--- config.mk ---
export PLATFORM = ihp-sg13g2
export DESIGN_NAME = imem_arbiter
export DESIGN_NICKNAME = d
export VERILOG_FILES = /design/src/rtl/imem_arbiter.sv
export SDC_FILE = /design/constraint.sdc
export NUM_CORES = 1
export LEC_CHECK = 0
export ABC_AREA = 1
export BUFFER_PORTS_ARGS = -buffer_cell sg13g2_buf_2
export CAP_MARGIN = 30
export CORE_UTILIZATION = 45
export CTS_CLUSTER_DIAMETER = 30
export DETAILED_ROUTE_END_ITERATION = 10
export GPL_ROUTABILITY_DRIVEN = 0
export PLACE_DENSITY = 0.78
export SYNTH_ARGS = -nofsm -noshare
export SYNTH_HDL_FRONTEND = slang
export SYNTH_SLANG_ARGS = --single-unit
export TNS_END_PERCENT = 50
--- constraint.sdc ---
create_clock -name clk -period 1.05 [get_ports clk]
set_input_delay 0.105 -clock clk [delete_from_list [all_inputs] [get_ports clk]]
set_output_delay 0.105 -clock clk [all_outputs]
set_load 0.02 [all_outputs]
--- src/rtl/imem_arbiter.sv ---
// imem_arbiter
// Round-robin arbiter that shares the single zero-latency instruction-memory
// read port between NUM_PORTS fetch units. One fetch is granted per cycle.
// The memory word is registered into a one-cycle response pulse for the
// granted port.
//
// Ports:
//   clk, rst     - clock and synchronous active-high reset
//   req_valid    - per-port fetch request
//   req_addr     - per-port byte address, port i at [i*ADDR_WIDTH +: ADDR_WIDTH]
//   req_ready    - combinational one-hot grant
//   resp_valid   - registered one-cycle response pulse
//   resp_data    - registered instruction word, port i at [i*DATA_WIDTH +: DATA_WIDTH]
//   resp_err     - registered misaligned-address flag, qualified by resp_valid
//   mem_addr     - word-aligned address driven to imem
//   mem_data     - word returned by imem in the same cycle
//
// Handshake: a request transfers on a cycle where req_valid[i] && req_ready[i].
// The requester holds req_valid and req_addr stable until that cycle. It may
// withdraw req_valid beforehand and then gets no response. resp_valid[i] is a
// pulse with no backpressure. The requester must take the response in that
// cycle.
module imem_arbiter #(
  parameter int NUM_PORTS  = 2,
  parameter int ADDR_WIDTH = 32,
  parameter int DATA_WIDTH = 32
) (
  input  logic                             clk,
  input  logic                             rst,
  input  logic [NUM_PORTS-1:0]             req_valid,
  input  logic [NUM_PORTS*ADDR_WIDTH-1:0]  req_addr,
  output logic [NUM_PORTS-1:0]             req_ready,
  output logic [NUM_PORTS-1:0]             resp_valid,
  output logic [NUM_PORTS*DATA_WIDTH-1:0]  resp_data,
  output logic [NUM_PORTS-1:0]             resp_err,
  output logic [ADDR_WIDTH-1:0]            mem_addr,
  input  logic [DATA_WIDTH-1:0]            mem_data
);

  localparam int PTR_W = (NUM_PORTS > 1) ? $clog2(NUM_PORTS) : 1;
  localparam logic [PTR_W:0] LAST_IDX = (PTR_W+1)'(NUM_PORTS - 1);
  localparam logic [PTR_W:0] NP       = (PTR_W+1)'(NUM_PORTS);

  logic [PTR_W-1:0]      ptr_q, ptr_d;
  logic [NUM_PORTS-1:0]  resp_valid_q, resp_valid_d;
  logic [NUM_PORTS-1:0]  resp_err_q, resp_err_d;
  logic [DATA_WIDTH-1:0] resp_data_q [NUM_PORTS];
  logic [DATA_WIDTH-1:0] resp_data_d [NUM_PORTS];
  logic [ADDR_WIDTH-1:0] addr_arr [NUM_PORTS];

  logic                  grant_vld;
  logic [PTR_W-1:0]      grant_idx;
  logic [ADDR_WIDTH-1:0] grant_addr;

  for (genvar p = 0; p < NUM_PORTS; p++) begin : g_port
    assign addr_arr[p] = req_addr[p*ADDR_WIDTH +: ADDR_WIDTH];
    assign resp_data[p*DATA_WIDTH +: DATA_WIDTH] = resp_data_q[p];
  end

  // Scan from ptr upward with wrap-around. The first valid port wins.
  // Nothing is granted while rst is high.
  always_comb begin
    logic [PTR_W:0] cand;
    cand      = '0;
    grant_vld = 1'b0;
    grant_idx = '0;
    for (int i = 0; i < NUM_PORTS; i++) begin
      cand = {1'b0, ptr_q} + (PTR_W+1)'(i);
      if (cand > LAST_IDX) cand = cand - NP;
      if (!grant_vld && !rst && req_valid[cand[PTR_W-1:0]]) begin
        grant_vld = 1'b1;
        grant_idx = cand[PTR_W-1:0];
      end
    end
  end

  always_comb begin
    req_ready  = '0;
    grant_addr = addr_arr[grant_idx];
    mem_addr   = '0;
    if (grant_vld) begin
      req_ready[grant_idx] = 1'b1;
      mem_addr = {grant_addr[ADDR_WIDTH-1:2], 2'b00};
    end
  end

  always_comb begin
    ptr_d        = ptr_q;
    resp_valid_d = '0;
    resp_err_d   = resp_err_q;
    resp_data_d  = resp_data_q;
    if (grant_vld) begin
      ptr_d = ({1'b0, grant_idx} == LAST_IDX) ? '0 : grant_idx + PTR_W'(1);
      resp_valid_d[grant_idx] = 1'b1;
      resp_data_d[grant_idx]  = mem_data;
      resp_err_d[grant_idx]   = |grant_addr[1:0];
    end
  end

  always_ff @(posedge clk) begin
    if (rst) begin
      ptr_q        <= '0;
      resp_valid_q <= '0;
      resp_err_q   <= '0;
      for (int i = 0; i < NUM_PORTS; i++) resp_data_q[i] <= '0;
    end else begin
      ptr_q        <= ptr_d;
      resp_valid_q <= resp_valid_d;
      resp_err_q   <= resp_err_d;
      resp_data_q  <= resp_data_d;
    end
  end

  // A reset arriving in the cycle after a grant must kill the response that
  // is already sitting in resp_valid_q. The pulse is masked here. The flop
  // clears on the same edge.
  assign resp_valid = rst ? '0 : resp_valid_q;
  assign resp_err   = resp_err_q;

endmodule

### Word level (Yosys, flattened, before mapping)

Index checks and enable logic that the tools add are counted.

* register bits after elaboration: 69
* output and inout bits: 102

* $add $sub $neg: 4
* $lt $le $gt $ge: 8
* mux-type cells: 23
* bitwise gates (word level): 1
* reductions and logical operators: 8

Operators by type and width (number)
* 32-bit two-way mux: 5
* 64-bit bitwise mux: 1
* 32-bit demux with 1-bit select: 1
* 1-bit two-way mux: 12
* 1-bit by 2-bit < comparator with 1-bit output (second input constant): 3
* 1-bit logical AND: 5
* 2-bit two-way mux: 2
* 1-bit by 1-bit adder with 2-bit output (second input constant): 1
* 2-bit bitwise mux: 1
* 2-bit >= comparator (second input constant): 1
* 2-bit by 1-bit > comparator with 1-bit output (second input constant): 1
* 1-bit zero test: 2
* 2-bit by 1-bit < comparator with 1-bit output (second input constant): 1
* 1-bit inverter with 2-bit output: 1
* 2-bit OR reduction: 1
* 1-bit subtractor (second input constant): 2
* 1-bit adder (second input constant): 1
* 1-bit demux with 1-bit select: 1
* 1-bit >= comparator (second input constant): 1
* 1-bit > comparator (second input constant): 1

### Logic depth before layout (Yosys ltp)

Gate-level depths: netlist of run 1.

* depth after elaboration: 16
* mapped depth: 9
* mapped depth without buffers: 6

### Least setup slack after synthesis of run 1

Ideal clock, no wire load.

* path type: flip-flop to output port
* from: register ptr_q
* to: output mem_addr[15]
* data arrival time: 714 ps
* required time: 945 ps
* setup slack: 231 ps
* stages on the path, launching flop included: 9
* path buffers: 2
* cell sequence: dfrbpq_1 inv_2 nand2_2 nand2_2 buf_8 buf_2 nand2_1 nand2_1 nor2_1

* longest elaborated chain between the ends: 15

RTL lines
* start, declared: RTL line 44 `logic [PTR_W-1:0] ptr_q, ptr_d;`
* start signal, assigned: RTL line 107 `ptr_q <= ptr_d;`
* 1-bit subtractor / 1-bit > comparator (equally long branches): RTL line 69 `if (cand > LAST_IDX) cand = cand - NP;`
* 1-bit two-way mux: RTL line 69
* 1-bit two-way mux (implied by the code) (2 in series): RTL line 70 `if (!grant_vld && !rst && req_valid[cand[PTR_W-1:0]]) begin`
* 1-bit logical AND: RTL line 70
* 1-bit two-way mux: RTL line 70
* 1-bit zero test: RTL line 70
* 1-bit logical AND (2 in series): RTL line 70
* 1-bit two-way mux: RTL line 70
* 1-bit inverter with 2-bit output (implied by the code): RTL line 79 `grant_addr = addr_arr[grant_idx];`
* 32-bit two-way mux (implied by the code) (3 in series): RTL line 79
* 32-bit two-way mux *: RTL line 81 `if (grant_vld) begin`
* end, declared: RTL line 36 `output logic [ADDR_WIDTH-1:0] mem_addr,`

Every way passes the cells marked *; elsewhere a longest branch is shown, timed or not. The select of a mux whose other input is x is not followed.

### Final worst setup path of run 1

* from: register ptr_q
* to: output mem_addr[19]

The elaborated chain is that of the path after synthesis.

==> impl_metrics.env, run 1 <==
export IMPL_register_area_um2=3380
export IMPL_cp_slowest_cell="dfrbpq_2"
export IMPL_clk_pin_slew_ns=0.04
export IMPL_period_needed_ns=1.28
export IMPL_hpwl_mm=15.8
export IMPL_arrival_ns=1.17
export IMPL_syn_cell_area_um2=7560
export IMPL_rows=33
export IMPL_hold_path_startpoint="req_valid[0]"
export IMPL_ys_types=19
export IMPL_finalHoldViolCount=0
export IMPL_tap_cells=0
export IMPL_post_place_ws_ns=0.00485
export IMPL_place_inst=819
export IMPL_dieArea_um2=27100
export IMPL_status="finished, violations left"
export IMPL_metal3_length_mm=9.55
export IMPL_vdd_drop_max_v=0.0145
export IMPL_min_period_over_period_pct=122
export IMPL_core_area_um2=16100
export IMPL_total_power_w=0.00730
export IMPL_start_util_pct=47.0
export IMPL_drcViolationCount=0
export IMPL_timing_final_ws_setup_ns=-0.230
export IMPL_r2r_slack_ns=-0.12
export IMPL_first_pass_iters=4
export IMPL_h_tree_depth=4
export IMPL_rsz0062_at_grt="true"
export IMPL_drt_iter0_markers=249
export IMPL_cp_end_kind="primary output"
export IMPL_drv_fanout=1
export IMPL_cp_max_fo=8
export IMPL_numCtsBuffers=17
export IMPL_wl_metal2_mm=11.9
export IMPL_fin_nets=985
export IMPL_power_density_nw_per_um2=607
export IMPL_fillers=684
export IMPL_cts_root_to_sink_buffers=2
export IMPL_reg2reg_depth=12
export IMPL_grt_pass1_vias=4456
export IMPL_cp_cell_sequence="inv_2 -> nand2_2 -> nand2_2 -> buf_8 -> buf_16 -> nand2_2 -> nand2_1 -> nor2_1 -> buf_2"
export IMPL_synthFlopType="dfrbpq_1"
export IMPL_hold_depth=4
export IMPL_clock_fmax_mhz=781
export IMPL_area_growth_pct=58.9
export IMPL_syn_inst=537
export IMPL_hold_class="in2reg"
export IMPL_die_h_um=165
export IMPL_tightestPinTransition_ns=0.185
export IMPL_finalNonFillerCells=894
export IMPL_clk_latency_ns=0.33
export IMPL_synth_seq_cells=69
export IMPL_leakagePower_nw=379
export IMPL_cts_root_buf="buf_4"
export IMPL_pin_count=202
export IMPL_crit_path_start_kind="register"
export IMPL_die_x_um=165
export IMPL_antenna_found_initial=0
export IMPL_gr_total_overflow=0
export IMPL_rr_endpoint="resp_err[1]"
export IMPL_drive_gt1_share_pct=49.3
export IMPL_cpLargestDelayFamily="buffers and inverters"
export IMPL_cp_common_cell="nand2_2"
export IMPL_avgSynthCellArea_um2=14.1
export IMPL_crit_path_max_incr_delay_ns=0.19
export IMPL_timing_hold_ws_ns=0.0266
export IMPL_cts_tree="done"
export IMPL_grt_max_degree=17
export IMPL_wl_metal4_um=683
export IMPL_final_max_slew_viol_count=0
export IMPL_crit_type="reg2out"
export IMPL_worstHoldEndpoint="ptr_q"
export IMPL_routed_wl_mm=22.1
export IMPL_seq_area_frac_synth_pct=44.7
export IMPL_violations="fanout limit, setup timing"
export IMPL_grt_pass1_wl_mm=30.9
export IMPL_vias=4413
export IMPL_multi_input_comb_area_um2=3520
export IMPL_rr_startpoint="ptr_q"
export IMPL_antenna_left=0
export IMPL_clkSinkCount=69
export IMPL_n_antenna_cell=0
export IMPL_avgRoutedWirePerCell_um=24.8
export IMPL_portBuffers=199
export IMPL_cp_data_required_time_ns=0.94
export IMPL_critPathBufInv=4
export IMPL_relSlewSlack_pct=92.6
export IMPL_yosys_warnings=1
export IMPL_cap_violations=0
export IMPL_skew_ns=0.00601
export IMPL_setup_viol=59
export IMPL_avgViaCountPerCell=4.94
export IMPL_grt_use_total_pct=10.2
[stage by stage]
step	instance area, um^2	util [%]	setup TNS (ns)
2_1_floorplan	8070	-	0
6_report	12000	74.6	-8.47
3_3_place_gp	9740	60.5	0
4_1_cts	11300	70.0	-6.10
5_1_grt	12000	74.6	-12.96
3_5_place_dp	9740	60.5	0
[layout make-up]
| class | count | area share (%) |
|---|---|---|
| Clock buffer | 17 | 3.26 |
| Clock inverter | 11 | 0.498 |
| Inverter | 63 | 2.91 |
| Multi-Input combinational cell | 365 | 29.3 |
| Sequential cell | 69 | 28.1 |
| Tie cell | 71 | 4.29 |
| Timing Repair Buffer | 298 | 31.6 |
[worst max-delay path by stage]
| stage | start | to | cells past startpoint |
|---|---|---|---|
| 2_1_floorplan | ptr_q | mem_addr[15] | 8 |
| 3_3_place_gp | ptr_q | req_ready[1] | 6 |
| 3_5_place_dp | ptr_q | mem_addr[4] | 9 |
| 4_1_cts | ptr_q | mem_addr[23] | 9 |
| 5_1_grt | ptr_q | mem_addr[19] | 9 |
| 6_report | ptr_q | mem_addr[19] | 9 |
[logic make-up (layout without fill, tap and decap cells)]
family	after synthesis	count (layout)	synth area share, %
simple gates	364	364	41.4
buf+inv	101	389	13.6
compound gates	1	1	0.120
flops	69	69	44.7
other cells	2	71	0.192
[power breakdown]
group	total (W)	switching [W]	internal (W)
Sequential	0.00385	0.0000635	0.00378
Combinational	0.00151	0.000735	0.000772
Clock	0.00195	0.000773	0.00118
Total	0.00730	0.00157	0.00573
[worst reg2reg max path, delay by kind of cell, from the launching register on]
kind	cells	stage delay, ns
buffers and inverters	7	0.57
AND/OR/NAND/NOR	5	0.30
flip-flops	1	0.19
[synthesized netlist by cell type (3+ instances only)]
master	count	share of area (%)
buf_8	11	3.4
nor2_1	31	3.0
nand2_2	64	9.2
nand3_1	69	8.3
buf_1	9	0.86
nand2_1	131	13
nor2_2	3	0.43
inv_1	61	4.4
buf_16	5	3.0
nor2b_1	64	7.7
buf_2	11	1.3
dfrbpq_1	69	45
[state kept, by name (all words and copies together) (netlist names)]
register,cells
ptr_q,1
resp_data,64
resp_err,2
resp_valid_q,2
[metal layers]
layer,GRT usage [%],part of all wire (%)
Metal5,0,0.050
Metal2,25.2,54
Metal4,0.456,3.1
Metal3,16.3,43
[layout by cell type (no fill, tap or decap)]
master,count
buf_4,7
inv_1,72
buf_2,190
inv_4,1
inv_2,1
buf_16,5
a21oi_1,1
nor2b_1,48
buf_8,63
or2_1,2
tiehi,69
buf_1,18
dlygate4sd3_1,32
dfrbpq_1,68
nand2_1,67
nor2_1,5
dfrbpq_2,1
tielo,2
nand3_1,69
nor2_2,29
nor2b_2,16
nand2_2,128
[timing repair]
action                                  in CTS  in global routing
hold endpoints to repair                    64                  0
gates resized for setup                     86                116
hold buffers                                32                  0
setup buffers                               10                  6
pin swaps                                   18                 22
endpoints found under the setup margin      33                100
No activity file was read; power rests on OpenSTA's default activity.
==> inputs of run 2 (changes only) <==
- clock period: 1.05 -> 1.6 ns (I/O delays scaled with it)
==> impl_metrics.env, run 2 (synthesis results as in run 1) <==
export IMPL_status="finished, violations left"
export IMPL_violations="fanout limit"
export IMPL_register_area_um2=3380
export IMPL_hold_class="in2reg"
export IMPL_crit_type="reg2out"
export IMPL_pwr_share_comb_pct=16.2
export IMPL_arrival_ns=1.30
export IMPL_rows=33
export IMPL_avgViaCountPerCell=4.62
export IMPL_tns_ns=0
export IMPL_min_period_over_period_pct=91.4
export IMPL_fillers=846
export IMPL_portBuffers=199
export IMPL_n_antenna_cell=0
export IMPL_hold_path_startpoint="mem_data[1]"
export IMPL_drt_iter0_markers=142
export IMPL_swShare_pct=20.9
export IMPL_place_inst=827
export IMPL_multi_input_comb_area_um2=3140
export IMPL_drcViolationCount=0
export IMPL_gr_total_overflow=0
export IMPL_grt_pass1_vias=4318
export IMPL_internal_power_w=0.00358
export IMPL_cap_violations=0
export IMPL_final_max_slew_viol_count=0
export IMPL_largest_reg_flops=64
export IMPL_tap_cells=0
export IMPL_clk_pin_slew_ns=0.03
export IMPL_period_needed_ns=1.46
export IMPL_total_power_w=0.00453
export IMPL_layout_common_cells="202 x buf_2, 131 x nand2_1, 72 x inv_1"
export IMPL_drv_fanout=1
export IMPL_final_common_cell="buf_2"
export IMPL_antenna_left=0
export IMPL_avgRoutedWirePerCell_um=21.3
export IMPL_die_x_um=165
export IMPL_p_sw_w=0.000945
export IMPL_rr_startpoint="ptr_q"
export IMPL_start_util_pct=47.0
export IMPL_metal3_length_mm=8.92
export IMPL_setup_viol=0
export IMPL_drive_gt1_share_pct=33.0
export IMPL_vias=4085
export IMPL_reg2reg_depth=9
export IMPL_fin_nets=975
export IMPL_dieArea_um2=27100
export IMPL_crit_start="ptr_q"
export IMPL_wl_metal4_um=201
export IMPL_grt_max_degree=17
export IMPL_power_density_nw_per_um2=428
export IMPL_rr_endpoint="resp_data[3]"
export IMPL_area_growth_pct=39.7
export IMPL_cts_root_to_sink_buffers=2
export IMPL_hold_depth=3
export IMPL_h_tree_depth=4
export IMPL_routed_wl_mm=18.8
export IMPL_clock_fmax_mhz=684
export IMPL_grt_use_total_pct=9.38
export IMPL_antenna_found_initial=0
export IMPL_cp_data_required_time_ns=1.44
export IMPL_rsz0062_at_grt="false"
export IMPL_clk_latency_ns=0.33
export IMPL_tightestPinTransition_ns=0.238
export IMPL_finalNonFillerCells=884
export IMPL_cp_max_fo=8
export IMPL_power_frac_seq_pct=55.7
export IMPL_die_h_um=165
export IMPL_r2r_slack_ns=0.41
export IMPL_clkSinkCount=69
export IMPL_cts_root_buf="buf_4"
export IMPL_finalHoldViolCount=0
export IMPL_vdd_drop_max_v=0.00668
export IMPL_grt_pass1_wl_mm=28.6
export IMPL_leakagePower_nw=415
export IMPL_crit_path_end="mem_addr[30]"
export IMPL_relSlewSlack_pct=90.5
export IMPL_fin_util_pct=65.6
export IMPL_hpwl_mm=15.5
export IMPL_pin_count=202
export IMPL_crit_path_start_kind="register"
export IMPL_cts_tree="done"
export IMPL_core_area_um2=16100
export IMPL_skew_ns=0.00818
export IMPL_wl_metal2_mm=9.69
export IMPL_clock_power_share_pct=28.1
export IMPL_cp_end_kind="primary output"
export IMPL_first_pass_iters=4
export IMPL_numCtsBuffers=17
-- run 2: power groups by stage --
stage | Clock, W | Combinational, W | Sequential (W)
after floorplan | 0 | 0.000376 | 0.00260
after global placement | 0 | 0.000674 | 0.00254
after detailed placement | 0 | 0.000689 | 0.00254
after CTS | 0.00130 | 0.000728 | 0.00252
after global routing | 0.00137 | 0.000802 | 0.00253
final | 0.00127 | 0.000733 | 0.00252
-- run 2: repair_timing --
action	CTS	global route
gates cloned	0	0
setup buffers	1	2
setup endpoints to repair	1	8
gates resized for setup	0	1
hold endpoints to repair	24	2
pin swaps	0	1
hold buffers	24	2
-- run 2: final cells by class --
cell class | instances | area share [%]
Multi-Input combinational cell | 365 | 29.7
Inverter | 63 | 3.31
Sequential cell | 69 | 32.0
Timing Repair Buffer | 288 | 25.8
Clock buffer | 17 | 3.71
Clock inverter | 11 | 0.567
Tie cell | 71 | 4.88
-- run 2: worst max-delay path, stage by stage (launching register included) --
cell and delay, ns:
dfrbpq_1 0.19, inv_2 0.03, nand2_2 0.05, nand2_2 0.08, buf_4 0.11, buf_8 0.08
buf_1 0.11, nand2_1 0.05, nand2_1 0.06, nor2_1 0.09, buf_2 0.12
-- run 2: worst min path at each step --
stage,slack (ns),end
after global routing,0.001,resp_data[49]
after global placement,0.29,resp_data[47]
after detailed placement,0.29,resp_data[57]
after floorplan,0.25,resp_data[34]
after CTS,0.003,resp_data[61]
final,0.02,resp_data[33]
-- run 2: stage by stage --
step / cell area, um^2 / worst slack [ns] / hold slack (ns)
detailed placement: 9660 / 0.324 / 0.290
finish: 10600 / 0.138 / 0.0158
floorplan: 8070 / 0.726 / 0.251
global placement: 9660 / 0.408 / 0.286
CTS: 10500 / 0.0780 / 0.00331
global route: 10600 / 0.0195 / 0.00115
-- run 2: per-layer routing --
| metal | track usage, % | share of wire, % | vias up |
|---|---|---|---|
| Metal5 | 0 | 0 | - |
| Metal4 | 0 | 1.1 | 0 |
| Metal3 | 16.0 | 47 | 50 |
| Metal2 | 22.1 | 52 | 1756 |
| Metal1 | - | - | 2279 |
